===== src/rtl/mmio_bridge.sv =====
// mmio_bridge: decodes core data accesses into dmem or a peripheral register file (keyboard FIFO, LED, sound, cycles).
// Reads are combinational, all state updates on the rising clk edge. Define MMIO_CYCLE_COUNTER_EN to build the CYCLES counter.
module mmio_bridge #(
    parameter int Dbits   = 32,
    parameter int KDEPTH  = 4,
    parameter int DMEM_AW = 10
) (
    input  logic               clk,
    input  logic               reset,
    input  logic               enable,
    input  logic [31:0]        mem_addr,
    input  logic               mem_wr,
    input  logic [Dbits-1:0]   mem_writedata,
    output logic [Dbits-1:0]   mem_readdata,
    output logic [DMEM_AW-1:0] dmem_addr,
    output logic               dmem_wr,
    output logic [Dbits-1:0]   dmem_writedata,
    input  logic [Dbits-1:0]   dmem_readdata,
    input  logic               key_valid,
    input  logic [7:0]         key_code,
    output logic [15:0]        led,
    output logic [Dbits-1:0]   sound_period
);
    localparam int PW = $clog2(KDEPTH);
    localparam int CW = PW + 1;

    logic          sel_dmem;
    logic          sel_io;
    logic [2:0]    offset;
    logic          io_wr;
    logic [7:0]    kfifo [KDEPTH];
    logic [PW-1:0] head;
    logic [PW-1:0] tail;
    logic [CW-1:0] count;
    logic          overflow;
    logic          full;
    logic          pop;
    logic          push;
    logic          ovf_set;
    logic          ovf_clr;
    logic [Dbits-1:0] cycles;
    logic          unused_addr;

    assign sel_dmem = (mem_addr[31:16] == 16'h1001);
    assign sel_io   = (mem_addr[31:16] == 16'h1003);
    assign offset   = mem_addr[4:2];
    assign io_wr    = mem_wr & enable & sel_io;

    assign dmem_addr      = mem_addr[DMEM_AW+1:2];
    assign dmem_wr        = mem_wr & enable & sel_dmem;
    assign dmem_writedata = mem_writedata;
    assign unused_addr    = ^{mem_addr[15:5], mem_addr[1:0]};

    // A pop frees a slot in the same cycle, so a full FIFO still accepts a simultaneous push.
    assign full    = (count == CW'(KDEPTH));
    assign pop     = io_wr & (offset == 3'd0) & (count != '0);
    assign push    = key_valid & (~full | pop);
    assign ovf_set = key_valid & full & ~pop;
    assign ovf_clr = io_wr & (offset == 3'd1);

    always_ff @(posedge clk) begin
        if (push) begin
            kfifo[tail] <= key_code;
        end
    end

    always_ff @(posedge clk or negedge reset) begin
        if (!reset) begin
            head     <= '0;
            tail     <= '0;
            count    <= '0;
            overflow <= 1'b0;
        end else begin
            if (push) begin
                tail <= tail + 1'b1;
            end
            if (pop) begin
                head <= head + 1'b1;
            end
            case ({push, pop})
                2'b10:   count <= count + 1'b1;
                2'b01:   count <= count - 1'b1;
                default: count <= count;
            endcase
            if (ovf_set) begin
                overflow <= 1'b1;
            end else if (ovf_clr) begin
                overflow <= 1'b0;
            end
        end
    end

    always_ff @(posedge clk or negedge reset) begin
        if (!reset) begin
            led          <= '0;
            sound_period <= '0;
        end else if (io_wr) begin
            if (offset == 3'd3) begin
                led <= mem_writedata[15:0];
            end
            if (offset == 3'd4) begin
                sound_period <= mem_writedata;
            end
        end
    end

`ifdef MMIO_CYCLE_COUNTER_EN
    always_ff @(posedge clk or negedge reset) begin
        if (!reset) begin
            cycles <= '0;
        end else if (enable) begin
            cycles <= cycles + 1'b1;
        end
    end
`else
    assign cycles = '0;
`endif

    always_comb begin
        mem_readdata = '0;
        if (sel_dmem) begin
            mem_readdata = dmem_readdata;
        end else if (sel_io) begin
            case (offset)
                3'd0: begin
                    if (count != '0) begin
                        mem_readdata[7:0] = kfifo[head];
                    end
                end
                3'd1: begin
                    mem_readdata[8]      = overflow;
                    mem_readdata[CW-1:0] = count;
                end
                3'd2:    mem_readdata = cycles;
                3'd3:    mem_readdata[15:0] = led;
                3'd4:    mem_readdata = sound_period;
                default: mem_readdata = '0;
            endcase
        end
    end
endmodule


===== config.mk =====
export PLATFORM = asap7
export DESIGN_NAME = mmio_bridge
export DESIGN_NICKNAME = d
export VERILOG_FILES = /design/src/rtl/mmio_bridge.sv
export SDC_FILE = /design/constraint.sdc
export NUM_CORES = 1
export LEC_CHECK = 0
export BUFFER_PORTS_ARGS = -buffer_cell BUFx2_ASAP7_75t_R
export CORE_MARGIN = 1
export CORE_UTILIZATION = 54
export CORNER = TC
export DETAILED_ROUTE_END_ITERATION = 10
export GPL_ROUTABILITY_DRIVEN = 0
export PLACE_DENSITY = 0.87
export SETUP_SLACK_MARGIN = 10.0
export SLEW_MARGIN = 40
export SYNTH_ARGS = -nofsm -noshare
export SYNTH_HDL_FRONTEND = slang
export SYNTH_SLANG_ARGS = --single-unit

===== constraint.sdc =====
# times in ps, capacitances in fF
create_clock -name clk -period 710 [get_ports clk]
set_input_delay 35.5 -clock clk [delete_from_list [all_inputs] [get_ports clk]]
set_output_delay 35.5 -clock clk [all_outputs]
set_load 5 [all_outputs]

## After elaboration in Yosys (flattened, before gate mapping)

Memories as Yosys holds them, arrays and structs flattened.
Index checks and enable logic that the tools add are counted.

| storage, ports and cells | value |
|---|---|
| memories kept | 1 |
| bits in writable memories | 32 |
| register bits after elaboration | 56 |
| logic and storage cells | 50 |
| output and inout port bits | 123 |
| input port bits | 109 |

Memory list:

| name | words | bits a word | read ports | clocked after Yosys merged registers in | write ports | line | text |
|---|---|---|---|---|---|---|---|
| kfifo | 4 | 8 | 1 | 0 | 1 | 31 | `logic [7:0] kfifo [KDEPTH];` |

| cells by class | value |
|---|---|
| add/subtract/negate cells | 4 |
| reduce and logical (&&, ||, !) cells | 6 |
| equal/unequal tests | 8 |
| bitwise operators | 12 |
| multiplexer cells | 13 |

Operators with widths:

| operator | number |
|---|---|
| $mux 32 | 2 |
| $eq 16x13->1 const B | 2 |
| $mux 16 | 1 |
| $pmux 5 s3 | 1 |
| $pmux 7 s2 | 1 |
| $pmux 3 s4 | 1 |
| $and 1x1->1 | 9 |
| $mux 8 | 1 |
| $eq 3x3->1 const B | 2 |
| $pmux 3 s2 | 1 |
| $add 2x1->2 const B | 2 |
| $mux 1 | 4 |
| $reduce_and 2->1 | 2 |
| $reduce_bool 2->1 | 2 |
| $add 3x1->3 const B | 1 |
| $eq 3x1->1 const B | 1 |
| $eq 3x2->1 const B | 1 |
| $logic_not 3->1 | 1 |
| $pmux 1 s3 | 1 |
| $reduce_bool 3->1 | 1 |
| $sub 3x1->3 const B | 1 |
| $eq 2x1->1 const B | 1 |
| $eq 2x2->1 const B | 1 |
| $not 1->1 | 2 |
| $or 1x1->1 | 1 |

## Depth between registers and ports, before layout

Gate-level depths: netlist of the first run.

| depth | value |
|---|---|
| depth after elaboration | 8 |
| mapped depth | 8 |
| depth with buffers taken out | 5 |

## Least setup slack after synthesis of the first run

No wires, ideal clock.

| path | value |
|---|---|
| kind | in2out |
| start point | in mem_addr[21] |
| end point | out mem_readdata[11] |
| data arrival time | 290.0 ps |
| buffers on the path | 2 |
| setup slack | 384.5 ps |
| required time | 674.5 ps |
| stages on the path | 7 |
| path through | OR4x1 -> OR4x1 -> BUFx3 -> OR4x1 -> NOR2x1 -> BUFx2 -> AO221x1 |

| between the ends | value |
|---|---|
| word-level cells in the longest chain between the ends | 3 |
| elaborated cells on any way between the ends | 4 |
| those cells by class | 2 x eq/ne; 2 x mux |

Ends and longest elaborated chain:

| element | line | text |
|---|---|---|
| start, declared | 11 | `input logic [31:0] mem_addr,` |
| $eq 16x13->1 | 45 | `assign sel_io = (mem_addr[31:16] == 16'h1003);` |
| $mux 32 | 123 | `end else if (sel_io) begin` |
| $mux 32 (*) | 121 | `if (sel_dmem) begin` |
| end, declared | 14 | `output logic [Dbits-1:0] mem_readdata,` |

Mark *: on every way between the ends. The rest lies on a longest branch, timed or not.

## Worst setup path after layout of the first run

| path | value |
|---|---|
| start point | in mem_addr[21] |
| end point | out mem_readdata[9] |

The elaborated chain is that of the path after synthesis.

==> metrics.csv, run 1 <==
stage;metric;value;unit
synth;synthAdderAreaFrac;0;
cts;cts_setup_buffers;0;
placed_design;dpl_cell_area;88.1;µm²
cts;clk_pin_slew;27;ps
die;die_x;13.6;µm
global_routing;grt_pass1_vias;5842;
placed_design;dp_hpwl;1.43;mm
routing;wirelength;1.86;mm
setup_path;critPathMaxFanout;21;
timing;setup_viol;0;
layout;synthToLayoutAreaGrowth;29.3;%
routing;via_count;6300;
layout;fin_nets;923;
setup_path;crit_path_start_kind;input port;
die;dieArea;185;µm²
global_routing;grt_overflow_total;0;
cts;cts_buffer_depth;2;
global_routing;grt_pass1_wl;2.80;mm
setup_path;critPathKind;input port to output port;
routing;drc;0;
die;fp.dieH;13.6;µm
min_path;worstHoldPathType;input port to register;
cts;cts_tree;built;
layout;drive_gt1_frac;0.484;
timing;maxSlewHeadroom;0.538;
layout;postLayoutCoreUtil;0.717;
timing;finalHoldViolations;0;
cts;numCtsBuffers;9;
synth;synth-compound-area-share;0.270;
layout;fin_cells;903;
placed_design;portBuffers;211;
timing;worstMarginPinSlew;148;ps
power;p_leak;85.5;nW
setup_path;crit_arrival;395;ps
synth;ys_seq_area_frac;0.420;
synth;yosys_warnings;1;
cts;clock_tree.root_cell;BUFx4;
power;power;0.472;mW
timing;fin_ws;280;ps
layout;stdcell_area;94.0;µm²
power;irDropWorstVdd;0.00159;V
global_routing;grt_max_degree;57;
setup_path;setup.worst_path.end_class;output port;
run_status;status;completed;
job;maxCapViolations;0;
timing;rsz0062_at_grt;no;
routing;wl_per_cell;2.06;µm
die;rows;42;
placed_design;place_ws;290;ps
synth;synth_xor_area_frac;0.0110;
timing;fin_skew;3.72;ps
placed_design;dpl.cell_count;842;
timing;fmax;2.32;GHz
routing;viasPerCell;6.98;
layout;insertedDiodeCount;0;
cts;cts.sinks;88;
routing;ant_nets;0;
timing;final_max_slew_viol_count;0;
die;initial_core_util;0.555;
routing;drtIter0Drc;134;
timing;timing.final.crit_share;0.606;
global_routing;grt.total_usage;0.119;
synth;synth.distinct_cells;31;
synth;synth_comb_area_leader;compound AO/OA/AOI/OAI gates;
power;powerDensity;5020;mW/mm²
routing;dr.pass1.iters;4;
cts;clkLatencyLatePin;65;ps
die;core-area;131;µm²
synth;netlist_instances;559;
timing;final.setup.tns;0;ps
timing;whs;7.91;ps
setup_path;cp.required;675;ps
synth;syn-cell-area;72.7;µm²
cts;cts_max_level;3;
synth;yosys.area_share.simple;0.167;
die;ios;232;
synth;synth_seq_cells;88;
timing;fin_crit;430;ps
synth;postSynthAreaPerCell;0.130;µm²
## state kept, by name (all words and copies together), names as in the netlist
name          flops
count             3
head              2
kfifo            32
led              16
overflow          1
sound_period     32
tail              2
## placed cells by master, fill, tap and decap left out
master / instances
XNOR2x2: 4
AOI211x1: 1
BUFx10: 2
NOR2x1: 21
OR4x2: 3
BUFx4: 9
DFFASRHQNx1: 56
OR3x1: 8
OR2x2: 5
INVx1: 86
AO221x1: 2
AO21x1: 27
BUFx3: 4
AND3x1: 4
OR4x1: 7
AO222x2: 13
OR5x1: 4
AO22x1: 14
AND2x2: 16
AO32x1: 26
DFFHQNx1: 32
NOR3x1: 4
OA211x2: 8
OAI21x1: 17
XOR2x2: 1
NAND2x2: 1
BUFx24: 1
OA21x2: 64
NAND2x1: 58
INVx3: 1
BUFx6f: 4
BUFx2: 253
BUFx4f: 2
BUFx8: 1
TIEHIx1: 56
BUFx12f: 2
INVx4: 1
OA31x2: 1
## path summary, 6_finish.rpt
kind                                             from                      endpoint  slack (ps)  depth (start not counted)
worst max-delay path                     mem_addr[21]               mem_readdata[9]         280                          7
worst min-delay path                mem_writedata[16]  sound_period[16]$_DFFE_PN0P_           8                          3
worst max register to register   count[0]$_DFFE_PN0P_         kfifo[2][5]$_DFFE_PP_         345                          5
worst min register to register  kfifo[0][3]$_DFFE_PP_         kfifo[0][3]$_DFFE_PP_          63                          2
max in group asynchronous                       reset  sound_period[27]$_DFFE_PN0P_         607                          6
min in group asynchronous                       reset  sound_period[24]$_DFFE_PN0P_          12                          4
## cells in the mapped netlist (all sizes together)
| cell | instances | area share |
|---|---|---|
| OR5 | 4 | 0.0064 |
| TIEHI | 1 | 0.00060 |
| XNOR2 | 4 | 0.0088 |
| NAND2 | 59 | 0.072 |
| OA31 | 1 | 0.0030 |
| OR3 | 8 | 0.0096 |
| AO32 | 26 | 0.042 |
| NOR3 | 4 | 0.0088 |
| DFFASRHQN | 56 | 0.29 |
| OR4 | 10 | 0.015 |
| OA21 | 64 | 0.090 |
| AO221 | 2 | 0.0040 |
| INV | 86 | 0.052 |
| BUF | 75 | 0.080 |
| AND3 | 4 | 0.0048 |
| AOI211 | 1 | 0.0024 |
| NOR2 | 21 | 0.025 |
| OAI21 | 17 | 0.027 |
| OA211 | 8 | 0.013 |
| OR2 | 5 | 0.0060 |
| AND2 | 16 | 0.019 |
| AO222 | 13 | 0.031 |
| DFFHQN | 32 | 0.13 |
| AO22 | 14 | 0.025 |
| AO21 | 27 | 0.032 |
| XOR2 | 1 | 0.0022 |
## logic make-up after synthesis
family,Yosys count
and+or+nand+nor,131
other,1
xor gates and xnor gates,5
AOI/OAI and AO/OA,173
DFF,88
buffers and inverters,161
## layer usage
layer	global-route usage	vias up	routed length, µm
M1	-	2312	-
M2	0.241	3280	567
M3	0.247	563	882
M4	0.0435	143	286
M5	0.0519	2	121
M6	0.000351	0	0
M7	0	-	0
## final cells by class
class                   count  area [µm²]
fillers                   600        37.0
multi-input cells         309        32.6
flip-flops and latches     88        30.6
repair buffers            264        20.0
inverters                  86        3.76
well taps                  84        2.45
tie cells                  56        2.45
clock buffers              14        2.06
clock inverters             2       0.160
## critical path, cell delays in order
cell and delay, ps:
BUFx2 15, OR4x1 40, OR4x1 74, OR4x1 64
NOR2x1 71, AO222x2 54, BUFx2 29
## where the power goes
part / leakage, nW / internal (mW) / total (mW) / switching, mW
combinational: 63.8 / 0.0777 / 0.152 / 0.0742
sequential: 18.8 / 0.188 / 0.213 / 0.0251
clock: 2.96 / 0.0570 / 0.107 / 0.0500
total: 85.5 / 0.323 / 0.472 / 0.149
## what timing repair did
action,4_1_cts,5_1_grt
gates resized for setup,0,0
hold endpoints to repair,86,16
endpoints found under the setup margin,0,0
hold buffers,41,2
No activity file was read; power rests on OpenSTA's default activity.
==> inputs of run 2 (changes only) <==
CORE_UTILIZATION = 45   (was 54)
PLACE_DENSITY = 0.78   (was 0.87)
clock period = 350 ps   (was 710 ps; I/O delays follow)
==> run 2 against run 1 <==
  * The run now ends with setup timing unresolved
  * First-iteration DRC count grew 72%
  * Final cell count grew 6.3%
  * Cell area is 3.9% higher
  * Power increased by 98%
  * Hold slack lost 3.7 ps
  * Clock power rose by 64%
  * Non-clock buffer count up 49
  * Combinational power rose by 120%
  * Die area increased by 17%
  * Sequential power is 100% higher
  * Critical path type is now register to output port
==> metrics.csv, run 2 (synthesis gave the netlist of run 1 again) <==
stage;metric;value;unit;change
timing;whs;4.21;ps;-3.70 ps
layout;multi_input_area;32.6;µm²;+0.18%
setup_path;crit_arrival;337;ps;-58 ps
layout;synthToLayoutAreaGrowth;34.4;%;
setup_path;crit_path_start_kind;register;;
routing;drc;0;;unchanged
timing;maxSlewHeadroom;0.419;;-0.119
layout;drive_gt1_frac;0.514;;+0.0303
die;die_x;14.7;µm;+8.1%
cts;cts_max_level;3;;unchanged
layout;n_fill_cell;750;;+25%
placed_design;place_ws;33.4;ps;-256 ps
min_path;worstHoldPathType;input port to register;;
routing;via_count;6437;;+2.2%
layout;seq_area;30.6;µm²;unchanged
routing;wirelength;1.97;mm;+6.2%
die;core-area;157;µm²;+20%
timing;rsz0062_at_grt;yes;;
job;maxCapViolations;0;;unchanged
routing;ant_nets;0;;unchanged
timing;finalHoldViolations;0;;unchanged
layout;fin_nets;972;;+5.3%
global_routing;grt.total_usage;0.108;;-0.0114
timing;fin_ws;-4.20;ps;-284 ps
cts;clkLatencyLatePin;66;ps;about the same
cts;cts.sinks;88;;unchanged
global_routing;grt_pass1_wl;2.97;mm;+6.2%
layout;postLayoutCoreUtil;0.623;;-0.0948
timing;timing.final.crit_share;1.01;;
placed_design;dpl_cell_area;89.0;µm²;+0.96%
layout;layout_common_cells;289 x BUFx2, 86 x INVx1, 64 x OA21x2;;
timing;worstMarginPinSlew;186;ps;+38.0 ps
setup_path;setup.worst_path.end_class;output port;;
power;powerDensity;9570;mW/mm²;+91%
global_routing;grt_pass1_vias;6156;;+5.4%
placed_design;portBuffers;211;;unchanged
power;irDropWorstVdd;0.00337;V;+110%
cts;clock_tree.root_cell;BUFx4;;
timing;fin_crit;354;ps;
cts;cts_buffer_depth;2;;unchanged
layout;fin_cells;960;;+6.3%
cts;cts_tree;built;;
setup_path;critPathMaxFanout;34;;+62%
layout;layout_commonest_cell;BUFx2;;
power;power;0.935;mW;+98%
layout;top_regs;kfifo x32, sound_period x32, led x16;;
routing;wl_per_cell;2.05;µm;-0.11%
timing;final_max_slew_viol_count;0;;unchanged
placed_design;dpl.cell_count;856;;+1.7%
timing;fmax;2.82;GHz;
timing;fin_skew;4.11;ps;+0.387 ps
die;initial_core_util;0.463;;-0.0916
layout;insertedDiodeCount;0;;unchanged
timing;final.setup.tns;-12.4;ps;-12.4 ps
die;dieArea;216;µm²;+17%
cts;numCtsBuffers;9;;unchanged
setup_path;cp.required;333;ps;-342 ps
routing;dr.pass1.iters;4;;unchanged
layout;stdcell_area;97.7;µm²;+3.9%
global_routing;grt_max_degree;56;;-1.8%
power;p_leak;88.7;nW;+3.8%
placed_design;dp_hpwl;1.47;mm;+3.1%
global_routing;grt_overflow_total;0;;unchanged
die;fp.dieH;14.7;µm;+8.1%
die;ios;232;;unchanged
die;rows;46;;+9.5%
timing;setup_viol;6;;+6
routing;drtIter0Drc;231;;+72%
setup_path;critPathKind;register to output port;;
run_status;status;complete, but fails checks;;
run_status;violations;setup timing;;
routing;viasPerCell;6.71;;-3.9%
cts;clk_pin_slew;30;ps;+3 ps
run 2: changes by cell type in the layout (fill, tap and decap cells not counted), sizes merged:
cell / previous run / this run
BUF: 278 / 323
CKINVDC: 0 / 2
INV: 88 / 90
run 2: layer usage:
layer / vias up / wire length, µm / GRT usage
M7: - / 0 / 0
M6: 0 / 0 / 0.000299
M5: 2 / 92 / 0.0344
M4: 119 / 300 / 0.0372
M3: 541 / 946 / 0.227
M2: 3365 / 633 / 0.226
M1: 2410 / - / -
run 2: worst paths after layout:
path / start / endpoint / slack [ps] / cells past startpoint
worst max-delay path: head[0]$_DFFE_PN0P_ / mem_readdata[1] / -4 / 7
worst min-delay path: mem_writedata[27] / sound_period[27]$_DFFE_PN0P_ / 4 / 4
worst max register to register: count[2]$_DFFE_PN0P_ / kfifo[1][6]$_DFFE_PP_ / 47 / 7
worst min register to register: kfifo[0][3]$_DFFE_PP_ / kfifo[0][3]$_DFFE_PP_ / 63 / 2
max in group asynchronous: reset / tail[0]$_DFFE_PN0P_ / 249 / 6
min in group asynchronous: reset / led[7]$_DFFE_PN0P_ / 17 / 6
run 2: cell type report:
type                            count  share of cell area
Clock buffer                       10              0.0106
Timing Repair Buffer              313               0.241
Tie cell                           56              0.0251
Clock inverter                      6              0.0106
Sequential cell                    88               0.313
Inverter                           86              0.0385
Multi-Input combinational cell    309               0.334
Tap cell                           92              0.0275
run 2: what timing repair did:
item	CTS	global route
setup buffers	1	0
setup endpoints to repair	8	8
gates resized for setup	5	4
endpoints found under the hold margin	137	1
hold buffers	86	1
run 2: worst max-delay path, cell delays in order, from the launching register on:
cell and delay (ps):
DFFASRHQNx1 62, BUFx10 34, NAND2x1 13, OA211x2 35, AO21x1 24, AO222x2 42, AO22x1 28, BUFx3 25
run 2: report_power, final:
group	internal, mW	switching, mW	leakage, nW	total, mW
Sequential	0.382	0.0449	18.8	0.427
Combinational	0.172	0.161	68.0	0.333
Clock	0.0627	0.113	1.96	0.175
Total	0.616	0.319	88.7	0.935
==> inputs of run 3 (changes only) <==
PLACE_DENSITY = 0.76   (was 0.78)
==> run 3 against run 2 <==
  * The run still ends with setup timing unresolved
  * Setup slack improved by 0.86 ps
  * Cell area increased by 0.42%
  * Combinational power about the same
  * Sequential share of layout area decreased by 0.13 points
  * Power increased by 2.5%
  * Via count decreased by 0.47%
  * Core utilization increased by 0.26 points
  * Non-clock buffer count increased by 1
  * Count of clock-buffer cells in the layout unchanged
  * Critical path type unchanged
  * Largest power group unchanged
==> metrics.csv, run 3 (synthesis gave the netlist of run 1 again) <==
stage;metric;value;unit;change
global_routing;grt_overflow_total;0;;unchanged
timing;timing.final.crit_share;1.01;;-0.00245
layout;insertedDiodeCount;0;;unchanged
layout;top_regs;kfifo x32, sound_period x32, led x16;;
timing;fin_skew;4.09;ps;-0.0152 ps
placed_design;portBuffers;211;;unchanged
run_status;violations;setup timing;;
layout;drive_gt1_frac;0.516;;+0.00171
layout;layout_common_cells;286 x BUFx2, 86 x INVx1, 64 x OA21x2;;
placed_design;dp_hpwl;1.45;mm;-1.4%
timing;maxSlewHeadroom;0.457;;+0.0381
setup_path;setup.worst_path.end_class;output port;;
cts;cts.sinks;88;;unchanged
routing;dr.pass1.iters;4;;unchanged
layout;stdcell_area;98.1;µm²;+0.42%
setup_path;crit_path_start_kind;register;;
routing;viasPerCell;6.67;;-0.57%
timing;final.setup.tns;-7.88;ps;+4.54 ps
global_routing;grt.total_usage;0.107;;-0.000867
setup_path;crit_chain;BUFx3 > BUFx10 > NAND2x1 > OA211x2 > AO21x1 > AO222x2 > AO22x1 > BUFx3;;
setup_path;crit_arrival;336;ps;about the same
die;fp.dieH;14.7;µm;unchanged
run_status;status;complete, but fails checks;;
timing;worstMarginPinSlew;174;ps;-12.2 ps
global_routing;grt_pass1_wl;2.96;mm;-0.20%
layout;layout_commonest_cell;BUFx2;;
routing;via_count;6407;;-0.47%
power;power;0.959;mW;+2.5%
cts;numCtsBuffers;9;;unchanged
placed_design;place_ws;32.3;ps;-1.10 ps
timing;fin_ws;-3.34;ps;+0.856 ps
routing;drtIter0Drc;196;;-15%
setup_path;slowest_stage;DFFASRHQNx1;;
die;initial_core_util;0.463;;unchanged
routing;ant_nets;0;;unchanged
cts;clk_pin_slew;28;ps;about the same
power;irDropWorstVdd;0.00369;V;+9.5%
timing;final_max_slew_viol_count;0;;unchanged
cts;clock_tree.root_cell;BUFx4;;
die;rows;46;;unchanged
timing;fmax;2.83;GHz;+0.24%
timing;fin_crit;353;ps;-0.856 ps
power;powerDensity;9770;mW/mm²;+2.1%
layout;synthToLayoutAreaGrowth;34.9;%;
setup_path;critPathKind;register to output port;;
setup_path;cp.required;333;ps;about the same
die;dieArea;216;µm²;unchanged
setup_path;slowest_delay;62;ps;about the same
routing;wl_per_cell;2.04;µm;-0.86%
cts;cts_buffer_depth;2;;unchanged
cts;cts_tree;built;;
routing;wirelength;1.96;mm;-0.76%
setup_path;critPathMaxFanout;5;;-85%
min_path;worstHoldPathType;input port to async pin;;
timing;rsz0062_at_grt;yes;;
cts;clkLatencyLatePin;66;ps;about the same
die;ios;232;;unchanged
job;maxCapViolations;0;;unchanged
layout;fin_nets;973;;+0.10%
layout;n_fill_cell;774;;+3.2%
global_routing;grt_pass1_vias;6018;;-2.2%
timing;finalHoldViolations;0;;unchanged
placed_design;dpl_cell_area;88.9;µm²;-0.13%
die;die_x;14.7;µm;unchanged
layout;postLayoutCoreUtil;0.625;;+0.00260
routing;drc;0;;unchanged
power;p_leak;90.2;nW;+1.6%
global_routing;grt_max_degree;57;;+1.8%
die;core-area;157;µm²;unchanged
cts;cts_max_level;3;;unchanged
setup_path;cpMostUsedCell;BUFx3;;
timing;setup_viol;3;;-3
run 3: cell count changes in the layout (fill, tap and decap cells not counted), sizes merged:
| cell | change |
|---|---|
| INV | +1 |
| CKINVDC | -1 |
| BUF | +1 |
run 3: per-stage QoR:
stage / std cells / hold WS (ps)
after floorplan: 614 / -3.66
after global placement: 856 / 35.1
after detailed placement: 856 / 35.1
after CTS: 956 / 3.41
after global routing: 961 / 1.41
final: 961 / 5.10
run 3: final timing paths:
path                                        from                           end  slack [ps]  depth (start not counted)
setup reg to reg            count[1]$_DFFE_PN0P_           tail[1]$_DFFE_PN0P_          43                          6
max in group asynchronous                  reset   sound_period[2]$_DFFE_PN0P_         301                          3
min in group clk               mem_writedata[29]  sound_period[29]$_DFFE_PN0P_           5                          4
hold reg to reg            kfifo[0][5]$_DFFE_PP_         kfifo[0][5]$_DFFE_PP_          63                          2
setup / recovery             head[0]$_DFFE_PN0P_               mem_readdata[2]          -3                          8
hold / removal                             reset           led[14]$_DFFE_PN0P_           5                          3
run 3: what timing repair did:
item / in CTS / in global routing
cloned: 0 / 3
setup buffers: 1 / 2
hold buffers: 83 / 0
pin swaps: 0 / 9
gates resized for setup: 4 / 12
setup endpoints to repair: 8 / 8
hold endpoints to repair: 137 / 0
run 3: power by group:
group	total (mW)	leakage [nW]	switching (mW)	internal, mW
Sequential	0.427	18.8	0.0455	0.382
Combinational	0.333	68.9	0.162	0.171
Clock	0.198	2.52	0.113	0.0852
run 3: area by class of cell:
type | instances | area, µm² | share of cell area
sequential | 88 | 30.6 | 0.311
tie | 56 | 2.45 | 0.0250
timing repair buffer | 314 | 23.8 | 0.242
tap | 92 | 2.68 | 0.0273
multi-input combinational | 309 | 32.7 | 0.334
clock buffer | 10 | 1.36 | 0.0138
inverter | 86 | 3.76 | 0.0383
clock inverter | 6 | 0.802 | 0.00817
run 3: worst max-delay path: cells and delay by family (launching register included):
kind                   cells  cell delay [ps]
AOI/OAI and AO/OA          4              130
buffers and inverters      3               67
DFF                        1               62
and+or+nand+nor            1                9
run 3: routing by layer:
| layer | track usage | vias up | wire (µm) |
|---|---|---|---|
| M7 | 0 | - | 0 |
| M4 | 0.0328 | 114 | 285 |
| M2 | 0.236 | 3343 | 643 |
| M3 | 0.219 | 539 | 932 |
| M6 | 0 | 0 | 0 |
| M5 | 0.0342 | 0 | 95 |
| M1 | - | 2411 | - |
